This run uses the ASAP7 PDK with modified .lib files. The gates' delay, capacitance and power values were changed, so the results differ from those of the original ASAP7. The other PDK files (.lef, .gds, wire RC) are unchanged.

## config.mk

```make
export PLATFORM = asap7
export DESIGN_NAME = cmd_decoder_q
export DESIGN_NICKNAME = d
export VERILOG_FILES = /design/src/rtl/cmd_decoder_q.sv
export SDC_FILE = /design/constraint.sdc
export NUM_CORES = 1
export LEC_CHECK = 0
export BUFFER_PORTS_ARGS = -buffer_cell BUFx2_ASAP7_75t_R
export CAP_MARGIN = 5
export CORE_ASPECT_RATIO = 1.25
export CORE_UTILIZATION = 30
export CORNER = WC
export DETAILED_ROUTE_END_ITERATION = 6
export PLACE_DENSITY = 0.56
export SYNTH_ARGS = -nofsm -noshare
export SYNTH_HDL_FRONTEND = slang
export SYNTH_SLANG_ARGS = --single-unit
export TNS_END_PERCENT = 20
export WC_NLDM_LIB_FILES = /design/modified/asap7sc7p5t_AO_RVT_SS_nldm_211120.lib /design/modified/asap7sc7p5t_INVBUF_RVT_SS_nldm_220122.lib /design/modified/asap7sc7p5t_OA_RVT_SS_nldm_211120.lib /design/modified/asap7sc7p5t_SIMPLE_RVT_SS_nldm_211120.lib /design/modified/asap7sc7p5t_SEQ_RVT_SS_nldm_220123.lib
```

## constraint.sdc

```tcl
# times in ps, capacitances in fF
create_clock -name clk -period 480 [get_ports clk]
set_input_delay 48 -clock clk [delete_from_list [all_inputs] [get_ports clk]]
set_output_delay 48 -clock clk [all_outputs]
set_load 0.5 [all_outputs]
```

## src/rtl/cmd_decoder_q.sv

```systemverilog
// cmd_decoder_q: assembles UART bytes into command words, splits them into
// opcode/operand fields and buffers up to DEPTH commands for the ALU, which
// takes them with a cmd_valid/cmd_ack handshake.
// Optional feature: define CMD_TIMEOUT_EN to discard partial multi-byte
// commands after TIMEOUT_CYC idle cycles (reported on timeout_err).
module cmd_decoder_q #(
  parameter int OPC_W       = 2,
  parameter int OPD_W       = 3,
  parameter int DEPTH       = 4,
  parameter int TIMEOUT_CYC = 1000,
  localparam int W          = OPC_W + 2 * OPD_W,
  localparam int NB         = (W + 7) / 8,
  localparam int LW         = $clog2(DEPTH + 1)
) (
  input  logic             clk,
  input  logic             reset,
  input  logic [7:0]       rx_data,
  input  logic             rx_valid,
  input  logic             cmd_ack,
  output logic [OPC_W-1:0] opcode,
  output logic [OPD_W-1:0] operand1,
  output logic [OPD_W-1:0] operand2,
  output logic             cmd_valid,
  output logic [LW-1:0]    level,
  output logic             overflow,
  output logic             timeout_err
);

  localparam int IW = (NB > 1) ? $clog2(NB) : 1;
  localparam int PW = $clog2(DEPTH);
  localparam logic [IW-1:0] LAST_IDX = IW'(NB - 1);
  localparam logic [LW-1:0] FULL_LVL = LW'(DEPTH);

  logic [IW-1:0]   byte_idx;
  logic [NB*8-1:0] asm_word;   // earlier bytes above the byte arriving now
  logic [W-1:0]    word;
  logic            complete;
  logic            push;
  logic            pop;
  logic            tmo_fire;
  logic [W-1:0]    mem [DEPTH];
  logic [PW-1:0]   wr_ptr;
  logic [PW-1:0]   rd_ptr;
  logic [W-1:0]    head;

  // Byte assembly: the first byte received ends up most significant.
  generate
    if (NB == 1) begin : g_single
      assign asm_word = rx_data;
    end else begin : g_multi
      logic [(NB-1)*8-1:0] prev_q;

      // Keep the bytes received so far for the command being assembled.
      always_ff @(posedge clk) begin
        if (!reset) begin
          prev_q <= '0;
        end else if (rx_valid) begin
          prev_q <= asm_word[(NB-1)*8-1:0];
        end
      end

      assign asm_word = {prev_q, rx_data};
    end
  endgenerate

  assign word      = asm_word[W-1:0];
  assign complete  = rx_valid && (byte_idx == LAST_IDX);
  assign cmd_valid = (level != '0);
  assign pop       = cmd_valid && cmd_ack;
  assign push      = complete && ((level != FULL_LVL) || pop);

  // Byte index: advances on every strobe, wraps after the last byte, and is
  // cleared when a partial command times out.
  always_ff @(posedge clk) begin
    // NOTE: registers are written with <= so every flop samples the values
    // from before the edge, independent of block ordering.
    if (!reset) begin
      byte_idx <= '0;
    end else if (rx_valid) begin
      byte_idx <= complete ? '0 : byte_idx + 1'b1;
    end else if (tmo_fire) begin
      byte_idx <= '0;
    end
  end

`ifdef CMD_TIMEOUT_EN
  localparam int CW = $clog2(TIMEOUT_CYC + 1);
  localparam logic [CW-1:0] TMO_LAST = CW'(TIMEOUT_CYC - 1);

  logic [CW-1:0] tmo_cnt;

  // A byte arriving on the expiry cycle wins over the timeout.
  assign tmo_fire = !rx_valid && (byte_idx != '0) && (tmo_cnt == TMO_LAST);

  // Idle-cycle counter, running only while a command is partially assembled.
  always_ff @(posedge clk) begin
    if (!reset) begin
      tmo_cnt     <= '0;
      timeout_err <= 1'b0;
    end else begin
      timeout_err <= tmo_fire;
      if (rx_valid || (byte_idx == '0) || tmo_fire) begin
        tmo_cnt <= '0;
      end else begin
        tmo_cnt <= tmo_cnt + 1'b1;
      end
    end
  end
`else
  // Without the counter a partial command waits indefinitely; TIMEOUT_CYC
  // is referenced only so the parameter stays connected in this build.
  assign tmo_fire    = 1'b0;
  assign timeout_err = (TIMEOUT_CYC < 0);
`endif

  // Queue storage: written on push only.
  always_ff @(posedge clk) begin
    // NOTE: the storage array has no reset; level/pointers define which
    // entries are live and the outputs are masked while the queue is empty.
    if (push) begin
      mem[wr_ptr] <= word;
    end
  end

  // Queue bookkeeping: pointers, fill level and the overflow pulse.
  always_ff @(posedge clk) begin
    if (!reset) begin
      wr_ptr   <= '0;
      rd_ptr   <= '0;
      level    <= '0;
      overflow <= 1'b0;
    end else begin
      overflow <= complete && !push;
      if (push) begin
        wr_ptr <= wr_ptr + 1'b1;
      end
      if (pop) begin
        rd_ptr <= rd_ptr + 1'b1;
      end
      if (push && !pop) begin
        level <= level + 1'b1;
      end else if (pop && !push) begin
        level <= level - 1'b1;
      end
    end
  end

  assign head     = mem[rd_ptr];
  assign opcode   = cmd_valid ? head[W-1 -: OPC_W]       : '0;
  assign operand2 = cmd_valid ? head[2*OPD_W-1 : OPD_W]  : '0;
  assign operand1 = cmd_valid ? head[OPD_W-1:0]          : '0;

endmodule

```

## asap7_excerpts/config.mk

```make
# Some lines of asap7/config.mk
# A value set with ?= is a default, which the design's own settings replace.
export DONT_USE_CELLS          = *x1p*_ASAP7* *xp*_ASAP7*
export DONT_USE_CELLS          += SDF* ICG*
export MIN_ROUTING_LAYER       ?= M2
export MIN_CLK_ROUTING_LAYER   ?= M4
export MAX_ROUTING_LAYER       ?= M7
```

## asap7_excerpts/tech.lef

```lef
# Some lines of asap7/lef/asap7_tech_1x_201209.lef
LAYER M1
  TYPE ROUTING ;
  DIRECTION VERTICAL ;
  PITCH 0.036 ;
  WIDTH 0.018 ;
END M1
LAYER M2
  TYPE ROUTING ;
  DIRECTION HORIZONTAL ;
  WIDTH 0.018 ;
  PITCH 0.045 0.036 ;
END M2
LAYER M3
  TYPE ROUTING ;
  DIRECTION VERTICAL ;
  PITCH 0.036 ;
  WIDTH 0.018 ;
END M3
LAYER M4
  TYPE ROUTING ;
  DIRECTION HORIZONTAL ;
  PITCH 0.048 ;
  WIDTH 0.024 ;
END M4
LAYER M5
  TYPE ROUTING ;
  DIRECTION VERTICAL ;
  PITCH 0.048 ;
  WIDTH 0.024 ;
END M5
LAYER M6
  TYPE ROUTING ;
  DIRECTION HORIZONTAL ;
  PITCH 0.064 ;
  WIDTH 0.032 ;
END M6
LAYER M7
  TYPE ROUTING ;
  DIRECTION VERTICAL ;
  PITCH 0.064 ;
  WIDTH 0.032 ;
  TYPE ROUTING ;
  DIRECTION VERTICAL ;
END M7
# Some lines of asap7/lef/asap7sc7p5t_28_R_1x_220121a.lef
SITE asap7sc7p5t
  CLASS CORE ;
  SIZE 0.054 BY 0.270 ;
END asap7sc7p5t
```

## asap7_excerpts/setRC.tcl

```tcl
# Some lines of asap7/setRC.tcl
# Resistance in kohm and capacitance in fF, per um of wire. Final timing uses extracted values instead.
set_layer_rc -layer M2 -resistance 4.62311E-02 -capacitance 1.84542E-01
set_layer_rc -layer M3 -resistance 3.63251E-02 -capacitance 1.53955E-01
set_layer_rc -layer M4 -resistance 2.03083E-02 -capacitance 1.89434E-01
set_layer_rc -layer M5 -resistance 1.93005E-02 -capacitance 1.71593E-01
set_layer_rc -layer M6 -resistance 1.18619E-02 -capacitance 1.76146E-01
set_layer_rc -layer M7 -resistance 1.25311E-02 -capacitance 1.47030E-01
set_wire_rc -signal -resistance 3.23151E-02 -capacitance 1.73323E-01
set_wire_rc -clock -resistance 5.13971E-02 -capacitance 1.44549E-01
```

## asap7_excerpts/modified/cells.lib

```liberty
/* modified .lib (not the original values) */
/* Excerpt of the modified library that the flow read. It holds, for a selection of cell families,
   the type with the most total area after synthesis of run 1. Some cells of the worst setup path
   after layout of run 1 are included. Delay tables are given for some arcs of that path, cut to the
   rows and columns near its slews and loads. Where several tables fit an arc's edges, the slowest
   sets its delay; tables that set no delay on this path are left out. Further tables are examples,
   with their first few index points only. All files have the units and conditions of the first.
   Other cells, attributes and tables are omitted. */
/* /design/modified/asap7sc7p5t_AO_RVT_SS_nldm_211120.lib (modified) */
library (asap7sc7p5t_AO_RVT_SS_nldm_211120) {
  delay_model : table_lookup;
  capacitive_load_unit (1,ff);
  leakage_power_unit : "1pW";
  time_unit : "1ps";
  voltage_unit : "1V";
  nom_voltage : 0.63;
  lu_table_template (delay_template_7x7_x1) {
    variable_1 : input_net_transition;
    variable_2 : total_output_net_capacitance;
  }
  power_lut_template (power_template_7x7_x1) {
    variable_1 : input_transition_time;
    variable_2 : total_output_net_capacitance;
  }
  cell (AO21x1_ASAP7_75t_R) {
    area : 0.08748;
    leakage_power () {
      value : 4068.7;
    }
    pin (Y) {
      direction : output;
      function : "(A1 * A2) + (B)";
      timing () {
        related_pin : "A1";
        timing_sense : positive_unate;
        timing_type : combinational;
        cell_rise (delay_template_7x7_x1) {
          index_1 ("5, 10");
          index_2 ("0.72, 1.44, 2.88");
          values ( \
            "21.8321, 26.4778, 35.037", \
            "22.9493, 27.5977, 36.1557" \
          );
        }
      }
      internal_power () {
        related_pin : "B";
        when : "(!A1 * !A2)";
        rise_power (power_template_7x7_x1) {
          index_1 ("5, 10");
          index_2 ("0.72, 1.44, 2.88");
          values ( \
            "0.0544945, 0.0562822, 0.0576484", \
            "0.052916, 0.0547728, 0.0562681" \
          );
        }
      }
    }
    pin (A1) {
      direction : input;
      capacitance : 0.432185;
      rise_capacitance : 0.432185;
      fall_capacitance : 0.42593;
    }
    pin (A2) {
      direction : input;
      capacitance : 0.443732;
      rise_capacitance : 0.443532;
      fall_capacitance : 0.443732;
    }
    pin (B) {
      direction : input;
      capacitance : 0.444478;
      rise_capacitance : 0.441286;
      fall_capacitance : 0.444478;
    }
  }
}
/* /design/modified/asap7sc7p5t_INVBUF_RVT_SS_nldm_220122.lib (modified) */
library (asap7sc7p5t_INVBUF_RVT_SS_nldm_211120) {
  lu_table_template (delay_template_7x7_x1) {
    variable_1 : input_net_transition;
    variable_2 : total_output_net_capacitance;
  }
  cell (BUFx12f_ASAP7_75t_R) {
    area : 0.26244;
    leakage_power () {
      value : 32701.5;
    }
    pin (Y) {
      direction : output;
      function : "A";
    }
    pin (A) {
      direction : input;
      capacitance : 1.80591;
      rise_capacitance : 1.80591;
      fall_capacitance : 1.8051;
    }
  }
  cell (BUFx2_ASAP7_75t_R) {
    area : 0.0729;
    pin (Y) {
      direction : output;
      function : "A";
      timing () {
        related_pin : "A";
        timing_sense : positive_unate;
        timing_type : combinational;
        cell_rise (delay_template_7x7_x1) {
          index_1 ("10, 20");
          index_2 ("1.44, 2.88");
          values ( \
            "30.7759, 37.002", \
            "34.9795, 41.1494" \
          );
        }
      }
    }
    pin (A) {
      direction : input;
      capacitance : 0.420395;
      rise_capacitance : 0.420395;
      fall_capacitance : 0.420291;
    }
  }
  cell (BUFx3_ASAP7_75t_R) {
    area : 0.08748;
    pin (Y) {
      direction : output;
      function : "A";
      timing () {
        related_pin : "A";
        timing_sense : positive_unate;
        timing_type : combinational;
        cell_rise (delay_template_7x7_x1) {
          index_1 ("20, 40, 80");
          index_2 ("2.88, 5.76, 11.52");
          values ( \
            "36.1262, 43.9591, 58.758", \
            "44.022, 51.8197, 66.608", \
            "55.5553, 63.5591, 78.4604" \
          );
        }
      }
    }
    pin (A) {
      direction : input;
      capacitance : 0.487797;
      rise_capacitance : 0.487754;
      fall_capacitance : 0.487797;
    }
  }
  cell (INVx1_ASAP7_75t_R) {
    area : 0.04374;
    leakage_power () {
      value : 1605.25;
    }
    pin (Y) {
      direction : output;
      function : "!A";
      timing () {
        related_pin : "A";
        timing_sense : negative_unate;
        timing_type : combinational;
        cell_rise (delay_template_7x7_x1) {
          index_1 ("5, 10");
          index_2 ("0.72, 1.44, 2.88");
          values ( \
            "11.8239, 17.4017, 28.4157", \
            "13.9295, 19.5459, 30.5724" \
          );
        }
      }
    }
    pin (A) {
      direction : input;
      capacitance : 0.520889;
      rise_capacitance : 0.520889;
      fall_capacitance : 0.520301;
    }
  }
}
/* /design/modified/asap7sc7p5t_OA_RVT_SS_nldm_211120.lib (modified) */
library (asap7sc7p5t_OA_RVT_SS_nldm_211120) {
  lu_table_template (delay_template_7x7_x1) {
    variable_1 : input_net_transition;
    variable_2 : total_output_net_capacitance;
  }
  cell (OA211x2_ASAP7_75t_R) {
    area : 0.11664;
    leakage_power () {
      value : 5252.64;
    }
    pin (Y) {
      direction : output;
      function : "(A1 * B * C) + (A2 * B * C)";
    }
    pin (A1) {
      direction : input;
      capacitance : 0.461568;
      rise_capacitance : 0.459055;
      fall_capacitance : 0.461568;
    }
    pin (A2) {
      direction : input;
      capacitance : 0.491031;
      rise_capacitance : 0.491031;
      fall_capacitance : 0.490572;
    }
    pin (B) {
      direction : input;
      capacitance : 0.372241;
      rise_capacitance : 0.372241;
      fall_capacitance : 0.367134;
    }
    pin (C) {
      direction : input;
      capacitance : 0.382659;
      rise_capacitance : 0.382659;
      fall_capacitance : 0.375634;
    }
  }
  cell (OA21x2_ASAP7_75t_R) {
    area : 0.10206;
    pin (Y) {
      direction : output;
      function : "(A1 * B) + (A2 * B)";
      timing () {
        related_pin : "B";
        timing_sense : positive_unate;
        timing_type : combinational;
        when : "(A1 * !A2)";
        cell_rise (delay_template_7x7_x1) {
          index_1 ("40, 80");
          index_2 ("1.44, 2.88");
          values ( \
            "42.5988, 48.7366", \
            "51.3481, 57.6648" \
          );
        }
      }
    }
    pin (A1) {
      direction : input;
      capacitance : 0.523265;
      rise_capacitance : 0.518498;
      fall_capacitance : 0.523265;
    }
    pin (A2) {
      direction : input;
      capacitance : 0.553782;
      rise_capacitance : 0.553782;
      fall_capacitance : 0.552988;
    }
    pin (B) {
      direction : input;
      capacitance : 0.54224;
      rise_capacitance : 0.54224;
      fall_capacitance : 0.536058;
    }
  }
}
/* /design/modified/asap7sc7p5t_SIMPLE_RVT_SS_nldm_211120.lib (modified) */
library (asap7sc7p5t_SIMPLE_RVT_SS_nldm_211120) {
  lu_table_template (delay_template_7x7_x1) {
    variable_1 : input_net_transition;
    variable_2 : total_output_net_capacitance;
  }
  power_lut_template (power_template_7x7_x1) {
    variable_1 : input_transition_time;
    variable_2 : total_output_net_capacitance;
  }
  cell (AND2x2_ASAP7_75t_R) {
    area : 0.08748;
    pin (Y) {
      direction : output;
      function : "(A * B)";
      timing () {
        related_pin : "B";
        timing_sense : positive_unate;
        timing_type : combinational;
        cell_fall (delay_template_7x7_x1) {
          index_1 ("40, 80, 160");
          index_2 ("1.44, 2.88");
          values ( \
            "37.637, 41.8825", \
            "47.8871, 52.5225", \
            "61.9441, 66.9322" \
          );
        }
      }
    }
    pin (A) {
      direction : input;
      capacitance : 0.389322;
      rise_capacitance : 0.389322;
      fall_capacitance : 0.380324;
    }
    pin (B) {
      direction : input;
      capacitance : 0.426638;
      rise_capacitance : 0.426203;
      fall_capacitance : 0.426638;
    }
  }
  cell (AND4x1_ASAP7_75t_R) {
    area : 0.10206;
    leakage_power () {
      value : 1950.59;
    }
    pin (Y) {
      direction : output;
      function : "(A * B * C * D)";
    }
    pin (A) {
      direction : input;
      capacitance : 0.481163;
      rise_capacitance : 0.480591;
      fall_capacitance : 0.481163;
    }
    pin (B) {
      direction : input;
      capacitance : 0.444519;
      rise_capacitance : 0.444519;
      fall_capacitance : 0.436855;
    }
    pin (C) {
      direction : input;
      capacitance : 0.441359;
      rise_capacitance : 0.441359;
      fall_capacitance : 0.432362;
    }
    pin (D) {
      direction : input;
      capacitance : 0.458038;
      rise_capacitance : 0.458038;
      fall_capacitance : 0.447878;
    }
  }
  cell (FAx1_ASAP7_75t_R) {
    area : 0.20412;
    leakage_power () {
      value : 4742.22;
    }
    pin (CON) {
      direction : output;
      function : "(!A * !B) + (!A * !CI) + (!B * !CI)";
      timing () {
        related_pin : "A";
        timing_sense : negative_unate;
        timing_type : combinational;
        cell_rise (delay_template_7x7_x1) {
          index_1 ("5, 10, 20");
          index_2 ("0.72, 1.44, 2.88");
          values ( \
            "27.5729, 36.3937, 53.8872", \
            "29.1835, 38.0313, 55.5667", \
            "32.0285, 40.9078, 58.4267" \
          );
        }
      }
    }
    pin (SN) {
      direction : output;
      function : "(A * B * !CI) + (A * !B * CI) + (!A * B * CI) + (!A * !B * !CI)";
    }
    pin (A) {
      direction : input;
      capacitance : 1.44602;
      rise_capacitance : 1.44602;
      fall_capacitance : 1.44318;
    }
    pin (B) {
      direction : input;
      capacitance : 1.5822;
      rise_capacitance : 1.58133;
      fall_capacitance : 1.5822;
    }
    pin (CI) {
      direction : input;
      capacitance : 1.20065;
      rise_capacitance : 1.19669;
      fall_capacitance : 1.20065;
    }
  }
  cell (NAND2x1_ASAP7_75t_R) {
    area : 0.08748;
    leakage_power () {
      value : 1550.25;
    }
    pin (Y) {
      direction : output;
      function : "(!A) + (!B)";
      timing () {
        related_pin : "B";
        timing_sense : negative_unate;
        timing_type : combinational;
        cell_rise (delay_template_7x7_x1) {
          index_1 ("10, 20, 40");
          index_2 ("0.72, 1.44");
          values ( \
            "12.1462, 16.4546", \
            "15.2668, 19.4181", \
            "20.1018, 25.5673" \
          );
        }
      }
    }
    pin (A) {
      direction : input;
      capacitance : 1.07288;
      rise_capacitance : 1.07288;
      fall_capacitance : 1.03521;
    }
    pin (B) {
      direction : input;
      capacitance : 1.07236;
      rise_capacitance : 1.07225;
      fall_capacitance : 1.07236;
    }
  }
  cell (NOR2x1_ASAP7_75t_R) {
    area : 0.08748;
    leakage_power () {
      value : 2150.52;
    }
    pin (Y) {
      direction : output;
      function : "(!A * !B)";
      timing () {
        related_pin : "A";
        timing_sense : negative_unate;
        timing_type : combinational;
        cell_rise (delay_template_7x7_x1) {
          index_1 ("5, 10");
          index_2 ("0.72, 1.44");
          values ( \
            "16.7336, 22.3138", \
            "18.6922, 24.3137" \
          );
        }
      }
      internal_power () {
        related_pin : "B";
        rise_power (power_template_7x7_x1) {
          index_1 ("5, 10");
          index_2 ("0.72, 1.44, 2.88");
          values ( \
            "0.159366, 0.161685, 0.162959", \
            "0.155093, 0.157875, 0.160203" \
          );
        }
      }
    }
    pin (A) {
      direction : input;
      capacitance : 1.07183;
      rise_capacitance : 1.04092;
      fall_capacitance : 1.07183;
    }
    pin (B) {
      direction : input;
      capacitance : 1.08945;
      rise_capacitance : 1.08945;
      fall_capacitance : 1.08748;
    }
  }
  cell (OR2x2_ASAP7_75t_R) {
    area : 0.08748;
    leakage_power () {
      value : 2587.31;
    }
    pin (Y) {
      direction : output;
      function : "(A) + (B)";
      timing () {
        related_pin : "A";
        timing_sense : positive_unate;
        timing_type : combinational;
        cell_rise (delay_template_7x7_x1) {
          index_1 ("5, 10, 20");
          index_2 ("1.44, 2.88, 5.76");
          values ( \
            "31.5406, 37.9562, 49.568", \
            "33.8174, 40.227, 51.8753", \
            "38.1315, 44.5246, 56.1449" \
          );
        }
      }
    }
    pin (A) {
      direction : input;
      capacitance : 0.600753;
      rise_capacitance : 0.590097;
      fall_capacitance : 0.600753;
    }
    pin (B) {
      direction : input;
      capacitance : 0.618263;
      rise_capacitance : 0.618263;
      fall_capacitance : 0.616985;
    }
  }
  cell (TIELOx1_ASAP7_75t_R) {
    area : 0.04374;
    leakage_power () {
      value : 3.62877;
    }
    pin (L) {
      direction : output;
      function : "0";
    }
  }
  cell (XNOR2x2_ASAP7_75t_R) {
    area : 0.16038;
    leakage_power () {
      value : 4854.34;
    }
    pin (Y) {
      direction : output;
      function : "(A * B) + (!A * !B)";
      timing () {
        related_pin : "A";
        timing_sense : positive_unate;
        timing_type : combinational;
        when : "B";
        cell_rise (delay_template_7x7_x1) {
          index_1 ("5, 10, 20");
          index_2 ("1.44, 2.88, 5.76");
          values ( \
            "38.0266, 45.0444, 57.1699", \
            "39.6047, 46.625, 58.7517", \
            "42.7151, 49.7225, 61.853" \
          );
        }
      }
    }
    pin (A) {
      direction : input;
      capacitance : 0.793928;
      rise_capacitance : 0.793212;
      fall_capacitance : 0.793928;
    }
    pin (B) {
      direction : input;
      capacitance : 0.755736;
      rise_capacitance : 0.755736;
      fall_capacitance : 0.68081;
    }
  }
}
/* /design/modified/asap7sc7p5t_SEQ_RVT_SS_nldm_220123.lib (modified) */
library (asap7sc7p5t_SEQ_RVT_SS_nldm_220123) {
  lu_table_template (delay_template_7x7) {
    variable_1 : input_net_transition;
    variable_2 : total_output_net_capacitance;
  }
  power_lut_template (passive_power_template_7x1) {
    variable_1 : input_transition_time;
  }
  cell (DFFHQNx1_ASAP7_75t_R) {
    area : 0.2916;
    leakage_power () {
      value : 9224.34;
    }
    pin (QN) {
      direction : output;
      function : "IQN";
      timing () {
        related_pin : "CLK";
        timing_sense : non_unate;
        timing_type : rising_edge;
        cell_fall (delay_template_7x7) {
          index_1 ("20, 40, 80");
          index_2 ("2.88, 5.76, 11.52");
          values ( \
            "74.6931, 89.5541, 113.843", \
            "80.021, 94.8847, 119.217", \
            "88.3085, 103.171, 127.511" \
          );
        }
      }
    }
    pin (CLK) {
      direction : input;
      capacitance : 0.460037;
      rise_capacitance : 0.459964;
      fall_capacitance : 0.460037;
      internal_power () {
        when : "(!D * !QN)";
        fall_power (passive_power_template_7x1) {
          index_1 ("5, 10");
          values ( \
            "0.415198, 0.413263" \
          );
        }
      }
    }
    pin (D) {
      direction : input;
      capacitance : 0.540468;
      rise_capacitance : 0.540468;
      fall_capacitance : 0.534217;
    }
    ff (IQN,IQNN) {
      clocked_on : "CLK";
      next_state : "!D";
    }
  }
}
```

The following results are with the modified .lib, not the original.
# [Yosys cells after proc, flatten, opt, wreduce, memory -nomap -nowiden]
# Memory sizes are Yosys's and may differ from the RTL's. A register that Yosys moved wholly into a read port is not among the register bits.
# Index checks and enable logic that the tools add are counted.
[op_classes] reduce_logical=11 add_sub_neg=5 bitwise=1 n_mux=11 n_eq_ne=1
[op_table] operator="$mux W3" n=4
[op_table] operator="$logic_and A1 B1 Y1" n=6
[op_table] operator="$mux W2" n=3
[op_table] operator="$add A2 B1 Y2 const B" n=2
[op_table] operator="$mux W1" n=4
[op_table] operator="$add A3 B1 Y3 const B" n=1
[op_table] operator="$ne A3 B3 Y1 const B" n=1
[op_table] operator="$reduce_bool A3 Y1" n=1
[op_table] operator="$sub A3 B1 Y3 const B" n=1
[op_table] operator="$logic_not A1 Y1" n=2
[op_table] operator="$reduce_bool A2 Y1" n=1
[op_table] operator="$add A1 B1 Y1 const B" n=1
[op_table] operator="$logic_or A1 B1 Y1" n=1
[op_table] operator="$not A1 Y1" n=1
[totals] mem_count=1 word_cells=35 ramBits=32 output_inout_bits=14 input_bits=12 ff_bits=9
[mem_list] name="mem" words=4 width=8 rd=1 rd_clocked_by_memory_dff=1 write_ports=1 line_no="41" rtl="logic [W-1:0] mem [DEPTH];"

# [Longest topological paths before layout]
# Gate-level depths: netlist of run 1.
[depth] ltp_word=8 mapped_depth=9 mapped_depth_nobuf=8

# [Least setup slack after synthesis of run 1]
# Ideal clock, no wire load.
[synth_path] path_type="flip-flop to flip-flop" startpoint="reg level[1]" endpoint="reg level[2]" setup_ps=22.3 stages_incl_launch_ff=10 path_buffers=1 synth_period_minus_slack_ps=421.4 slack_ps=58.6 t_required_ps=457.7 arrival_ps=399.1 cell_sequence="DFFHQNx1 > AND2x2 > NAND2x1 > BUFx2 > AOI21x1 > FAx1 > AND3x1 > AO21x1 > AND2x2 > OA21x2"
[synth_between] elab_chain_cells=7 elab_cells_between_ends=14 classes_between="add/sub: 2; eq/ne: 1; mux: 2; reduce/logical: 9"
[synth_lines] item="start: declaration" line_no="24" rtl="output logic [LW-1:0] level,"
[synth_lines] item="start signal: assignment" line_no="141" rtl="level <= level + 1'b1;"
[synth_lines] item="start signal: assignment" line_no="143" rtl="level <= level - 1'b1;"
[synth_lines] item="$reduce_bool A3 Y1 *" line_no="68" rtl="assign cmd_valid = (level != '0);"
[synth_lines] item="via cmd_valid" line_no="23" rtl="output logic cmd_valid,"
[synth_lines] item="$logic_and A1 B1 Y1 *" line_no="69" rtl="assign pop = cmd_valid && cmd_ack;"
[synth_lines] item="$logic_or A1 B1 Y1" line_no="70" rtl="assign push = complete && ((level != FULL_LVL) || pop);"
[synth_lines] item="$logic_and A1 B1 Y1" line_no="70"
[synth_lines] item="$logic_not A1 Y1" line_no="142" rtl="end else if (pop && !push) begin"
[synth_lines] item="$logic_and A1 B1 Y1" line_no="142"
[synth_lines] item="$reduce_bool A2 Y1 (no source line)"
# The timed path passes the listed nets; every way through them passes the cells marked *. The select of a mux whose other input is x is not followed.
# A chain may end at the register's enable or synchronous reset.

# [Worst setup path in the final report of run 1]
[layout_path] startpoint="reg level[1]" endpoint="out operand1[0]"
[layout_between] elab_chain_cells=2
[layout_lines] item="$reduce_bool A3 Y1" line_no="68"
[layout_lines] item="$mux W3" line_no="151" rtl="assign operand1 = cmd_valid ? head[OPD_W-1:0] : '0;"
[layout_lines] item="end: declaration" line_no="21" rtl="output logic [OPD_W-1:0] operand1,"
# Every way passes these cells.

# [Use of the excerpt's cells after synthesis of run 1]
[synth_cells_by_type] lib_cell="DFFHQNx1" n=43 total_area_um2=12.539
[synth_cells_by_type] lib_cell="AO21x1" n=28 total_area_um2=2.449
[synth_cells_by_type] lib_cell="NOR2x1" n=26 total_area_um2=2.274
[synth_cells_by_type] lib_cell="OA211x2" n=17 total_area_um2=1.983
[synth_cells_by_type] lib_cell="NAND2x1" n=19 total_area_um2=1.662
[synth_cells_by_type] lib_cell="OA21x2" n=12 total_area_um2=1.225
[synth_cells_by_type] lib_cell="INVx1" n=26 total_area_um2=1.137
[synth_cells_by_type] lib_cell="BUFx12f" n=4 total_area_um2=1.050
[synth_cells_by_type] lib_cell="AND4x1" n=8 total_area_um2=0.816
[synth_cells_by_type] lib_cell="XNOR2x2" n=4 total_area_um2=0.642
[synth_cells_by_type] lib_cell="AND2x2" n=7 total_area_um2=0.612
[synth_cells_by_type] lib_cell="BUFx2" n=8 total_area_um2=0.583
[synth_cells_by_type] lib_cell="FAx1" n=1 total_area_um2=0.204
[synth_cells_by_type] lib_cell="BUFx3" n=1 total_area_um2=0.087
[synth_cells_by_type] lib_cell="OR2x2" n=1 total_area_um2=0.087
[synth_cells_by_type] lib_cell="TIELOx1" n=1 total_area_um2=0.044
[synth_cells_by_type] lib_cell="other types (10)" n=26 total_area_um2=2.741
[synth_cells_by_type] lib_cell="all cells" n=232 total_area_um2=30.137

# [Cell delays on the worst setup path of the routed design of run 1]
# Loads are pin plus wire capacitance. Wire resistance can move a delay away from a plain table lookup.
[layout_launch] path_type="flip-flop to output port" launch_clk_at_ps=93.9
[layout_arcs] lib_cell="DFFHQNx1" pins="CLK->QN" edges="rise->fall" input_wire_delay_ps=0.0 input_transition_ps=43.4 fanout=5 load_fF=5.18 cell_delay_ps=92.2
[layout_arcs] lib_cell="AND2x2" pins="B->Y" edges="fall->fall" input_wire_delay_ps=0.7 input_transition_ps=62.4 fanout=4 load_fF=2.67 cell_delay_ps=47.0
[layout_arcs] lib_cell="NAND2x1" pins="B->Y" edges="fall->rise" input_wire_delay_ps=0.4 input_transition_ps=21.1 fanout=2 load_fF=1.36 cell_delay_ps=19.2
[layout_arcs] lib_cell="BUFx3" pins="A->Y" edges="rise->rise" input_wire_delay_ps=0.1 input_transition_ps=32.0 fanout=12 load_fF=8.93 cell_delay_ps=55.3
[layout_arcs] lib_cell="OA21x2" pins="B->Y" edges="rise->rise" input_wire_delay_ps=3.9 input_transition_ps=61.0 fanout=1 load_fF=0.71 cell_delay_ps=44.0
[layout_arcs] lib_cell="BUFx2" pins="A->Y" edges="rise->rise" input_wire_delay_ps=0.1 input_transition_ps=15.9 fanout=1 load_fF=0.60 cell_delay_ps=29.6
[layout_capture] arrival_ps=386.6 t_required_ps=432.0 slack_ps=45.4

The following results are with the modified .lib, not the original.
==> run summary, run 1 <==
Initial DRC count: 39
DR DRC count: 0
Worst Skew: 5.29 ps
Ys Warns: 1
Clock-pin slew on the worst setup and hold paths: 43 ps
Cts repair resizes: 0
R2r setup slk: 66 ps
Max IR drop VDD: 0.00221 V
Setup TNS: 0 ps
Post-DP HPWL: 377 um
Largest net degree at the start of global routing: 33
Yosys top cell area share: 0.416
IO Port Bufs: 24
WP data required: 432 ps
Count leader, synth: DFFHQNx1
GR Overflow Total: 0
First-pass GRT wire length: 873 um
Switching pwr: 0.118 mW
PnR worst setup slack: 45.4 ps
Post-synthesis cell count: 232
Seq/Total Area, Yosys: 0.416
Total clock sinks: 43
# setup viols final: 0
Design area: 34.2 um2
Tmin final: 435 ps
Post-Route WL: 518 um
Average size of a mapped cell: 0.130 um2
Critical path class: flop to output pin
Initial Util: 0.306
CTS tree: done
GP Congestion: 0.495
Ys async rst share: 0
Syn Nets: 245
Cell taking the most area after synthesis: DFFHQNx1
Number of buffers created by CTS: 5
Combinational Power Share: 0.410
Seq. cell area: 12.5 um2
Status: completed
Hold/Removal Path Class: input port to flop
Placed Instance Area: 32.6 um2
Min Hold Slack: 6.46 ps
Antenna Cells: 0
Pre-CTS WS: 43.3 ps
Post-DRT Antenna Nets: 0
H-tree depth: 2
Chip width: 11.0 um
Ranking of synthesized cells by area: DFFHQNx1 (42%), AO21x1 (8.1%), NOR2x1 (7.5%)
Sequential power share: 0.451
Most used DFF post-synth: DFFHQNx1
FP Rows: 41
Share of cells above drive strength 1: 0.359
Internal power component: 0.241 mW
Leak: 937 nW
Die ar.: 145 um2
CTS Buffer Depth: 2
Worst Setup End Kind: output pin
Synthesized area: 30.1 um2
CTS Root Cell: BUFx4
Core area: 98.6 um2
First-pass DRT Iterations: 3
Fin crit share: 0.905
CP Launch Type: flop
Power share of the clock group: 0.139
Vias in the first global route: 1912
Crit path DAT: 387 ps
Synth top cells by count: DFFHQNx1 (43), AO21x1 (28), INVx1 (26), NOR2x1 (26), NAND2x1 (19)
Via density: 5.56
Num ports: 26
Area of the multi-input gates: 14.2 um2
F_max: 2300 MHz
Final hold violations: 0
Slew margin rel.: 0.371
Final Total Pwr: 0.360 mW
Yosys cell types: 26
Switching Share: 0.328
GRT Util Overall: 0.0455
Pwr Density: 10500 nW/um2
Total number of vias: 1913
# nets final: 274
RSZ-0062 raised after global routing: false
Synthesized flop and latch total: 43
WL/cell: 1.51 um
Die Y: 13.2 um
Max Cap Viol: 0
Fill cells: 528
Slew Limit Fails: 0
Critical path fanouts, max: 12
Worst slew pin tran: 201 ps
Area Growth Syn to Fin: 13.4%
Worst-skew pair later-pin latency: 94 ps
[cells by family (layout without fill, tap and decap cells)]
logic type,after synthesis,in the layout,synth area share
buffers and inverters,43,73,0.111
xor gates and xnor gates,4,4,0.0213
adders and majority gates,1,1,0.00677
and+or+nand+nor,71,71,0.211
AOI/OAI and AO/OA,69,69,0.232
other,1,1,0.00145
DFF,43,43,0.416
[state kept, by name, summed over array words and instances, names as in the netlist, named ones only]
register,flops
byte_idx,1
level,3
overflow,1
mem,32
wr_ptr,2
rd_ptr,2
[critical path, stage by stage (launching register included)]
cell and delay (ps):
DFFHQNx1 92, AND2x2 47, NAND2x1 19, BUFx3 55
OA21x2 44, BUFx2 30
[layer usage]
metal	up-vias	global-route usage	routed length, um
M6	0	0	0
M2	1027	0.102	229
M4	18	0.0143	20
M5	0	0.0130	14
M7	-	0	0
M3	44	0.0918	254
M1	824	-	-
[layout by cell type (no fill, tap or decap)]
cell type  count
DFFHQNx1      43
BUFx2         33
AO21x1        28
INVx1         26
NOR2x1        26
NAND2x1       19
OA211x2       17
OA21x2        12
AND3x1         8
AND4x1         8
AND2x2         7
AO21x2         6
BUFx4          5
XNOR2x2        4
BUFx3          4
AOI21x1        3
BUFx6f         3
INVx2          1
OR2x2          1
OAI21x1        1
AO221x1        1
OR3x1          1
AO32x1         1
AND5x1         1
FAx1           1
TIELOx1        1
INVx5          1
[final cells by class]
cell class / instances / area share
Clock buffer: 7 / 0.0235
Clock inverter: 1 / 0.00299
Inverter: 27 / 0.0350
Multi-Input combinational cell: 145 / 0.416
Sequential cell: 43 / 0.367
Tap cell: 82 / 0.0700
Tie cell: 1 / 0.00128
Timing Repair Buffer: 38 / 0.0849
[path summary, 6_finish.rpt]
check	start	endpoint	depth (start not counted)
max	level[1]	operand1[0]	5
min	reset	wr_ptr[1]	2
max reg2reg	level[1]	mem[0][6]	5
min reg2reg	byte_idx	byte_idx	2
[through the flow]
stage | utilization | std cells
2_1_floorplan | - | 232
3_3_place_gp | 0.331 | 327
3_5_place_dp | 0.331 | 327
4_1_cts | 0.346 | 343
5_1_grt | 0.346 | 344
6_report | 0.346 | 344
[what timing repair did]
action | CTS | global route
setup buffers | 0 | 0
endpoints found under the hold margin | 22 | 3
hold buffers | 8 | 1
endpoints found under the setup margin | 0 | 0
[power groups by stage]
stage               Sequential [mW]  Clock [mW]  Combinational [mW]
floorplan                     0.165           0               0.125
global placement              0.167           0               0.148
detailed placement            0.167           0               0.149
CTS                           0.163      0.0514               0.150
global route                  0.165      0.0537               0.159
finish                        0.162      0.0501               0.148
Power figures use the tool's default switching activity.
==> run 2, diff against run 1 <==
==> constraint.sdc (replaced) <==
# times in ps, capacitances in fF
create_clock -name clk -period 480 [get_ports clk]
set_input_delay 24 -clock clk [delete_from_list [all_inputs] [get_ports clk]]
set_output_delay 24 -clock clk [all_outputs]
set_load 0.5 [all_outputs]
The following results are with the modified .lib, not the original.
==> run summary, run 2 (synthesis results as in run 1) <==
First-pass DRT Iterations: 4 (+1)
Design area: 34.6 um2 (+1.4%)
Number of buffers created by CTS: 5 (unchanged)
Vias in the first global route: 1861 (-2.7%)
RSZ-0062 raised after global routing: false
Via density: 5.52 (-0.76%)
Pwr Density: 10600 nW/um2 (+0.92%)
Share of cells above drive strength 1: 0.366 (+0.00726)
Total clock sinks: 43 (unchanged)
Num ports: 26 (unchanged)
Die ar.: 145 um2 (unchanged)
H-tree depth: 2 (unchanged)
Worst Skew: 5.87 ps (+0.581 ps)
M2 wire length: 228 um (-0.44%)
M4 Use GR: 0.0157 (+0.00138)
Slew margin rel.: 0.432 (+0.0610)
CTS Buffer Depth: 2 (unchanged)
CP Launch Type: flop
First-pass GRT wire length: 856 um (-1.9%)
Worst slew pin tran: 182 ps (-19.5 ps)
CTS tree: done
Crit path DAT: 423 ps (+36 ps)
WP data required: 456 ps (+24 ps)
Commonest non-fill, non-tap cells in the layout: DFFHQNx1 (43), BUFx2 (36), AO21x1 (28), INVx1 (26), NOR2x1 (26)
Slew Limit Fails: 0 (unchanged)
Hold/Removal Path Class: input port to flop
Core area: 98.6 um2 (unchanged)
Final Util: 0.351 (+0.00473)
Leak: 974 nW (+3.9%)
Initial DRC count: 36 (-7.7%)
Post-DP HPWL: 374 um (-0.82%)
Initial Util: 0.306 (unchanged)
Antenna Cells: 0 (unchanged)
Setup TNS: 0 ps (unchanged)
Largest net degree at the start of global routing: 33 (unchanged)
Worst-skew pair later-pin latency: 94 ps (about the same)
Routing usage on M2: 0.101 (-0.00100)
Fin crit share: 0.931 (+0.0254)
Chip width: 11.0 um (unchanged)
Die Y: 13.2 um (unchanged)
Grt M3 use: 0.0918 (unchanged)
CTS Root Cell: BUFx4
FP Rows: 41 (unchanged)
M3 wire length: 254 um (unchanged)
M4 routed WL: 29 um (+45%)
Grt peak-use layer: M2
Registers with the most flip-flops: mem x32, level x3
Final hold violations: 0 (unchanged)
Critical path class: flop to output pin
Max IR drop VDD: 0.00250 V (+13%)
GP Congestion: 0.510 (+2.9%)
Placed Instance Area: 32.7 um2 (+0.27%)
Total number of vias: 1915 (+0.10%)
Tmin final: 447 ps (+12.2 ps)
# setup viols final: 0 (unchanged)
Worst Setup End Kind: output pin
Status: completed
Critical path fanouts, max: 32 (+20)
GRT Util Overall: 0.0455 (-0.0000481)
Largest Register: mem
F_max: 2240 MHz (-2.7%)
Post-Route WL: 527 um (+1.7%)
Max reg flops: 32 (unchanged)
DR DRC count: 0 (unchanged)
IO Port Bufs: 24 (unchanged)
WL/cell: 1.52 um (+0.86%)
Commonest non-fill, non-tap cell in the layout: DFFHQNx1
Area Growth Syn to Fin: 14.9%
Buffer count from post-CTS setup fixing: 0 (unchanged)
Clock-pin slew on the worst setup and hold paths: 43 ps (about the same)
Post-DRT Antenna Nets: 0 (unchanged)
# nets final: 278 (+1.5%)
Cts repair resizes: 0 (unchanged)
Max Cap Viol: 0 (unchanged)
GR Overflow Total: 0 (unchanged)
[run 2: cell type report]
class	count	area (um2)
fill	496	64.0
clock buffer	7	1.06
tap	82	2.39
multi-input combinational	145	14.2
inverter	27	1.20
timing repair buffer	42	3.21
sequential	43	12.5
tie	1	0.0437
[run 2: metrics by stage]
stage	worst slack (ps)	hold WS [ps]	total power, mW	cells
2_1_floorplan	58.6	35.1	0.290	232
3_3_place_gp	89.9	66.8	0.315	328
3_5_place_dp	83.7	68.1	0.316	328
4_1_cts	19.4	4.21	0.373	347
5_1_grt	7.99	1.66	0.385	347
6_report	33.2	3.92	0.368	347
[run 2: worst paths after layout]
check | startpoint | endpoint | slack [ps] | cells after the start
setup / recovery | flop | operand1[2] | 33 | 5
hold reg to reg | mem[3][1] | mem[3][1] | 83 | 2
hold / removal | rx_data[4] | mem[2][4] | 4 | 3
setup reg to reg | level[2] | mem[2][2] | 90 | 6
[run 2: what timing repair did]
item | 4_1_cts | 5_1_grt
hold buffers | 12 | 0
endpoints found under the hold margin | 42 | 0
setup endpoints to repair | 0 | 0
[run 2: metal layers]
layer  part of all wire  up-vias
M7                    0        -
M6                    0        0
M5                0.028        0
M4                0.055       18
M3                 0.48       57
M2                 0.43     1009
M1                    -      831
[run 2: power breakdown]
| group | switching, mW | leakage (nW) | total (mW) | internal [mW] |
|---|---|---|---|---|
| sequential | 0.0276 | 366 | 0.164 | 0.136 |
| clock | 0.0254 | 58.6 | 0.0574 | 0.0319 |
| combinational | 0.0638 | 549 | 0.147 | 0.0829 |
[run 2: worst max-delay path, cell delays in order (launching register included)]
cell and delay, ps:
DFFHQNx1 62, BUFx3 96, NAND2x1 22, OA211x2 62, OA21x2 41, BUFx2 33
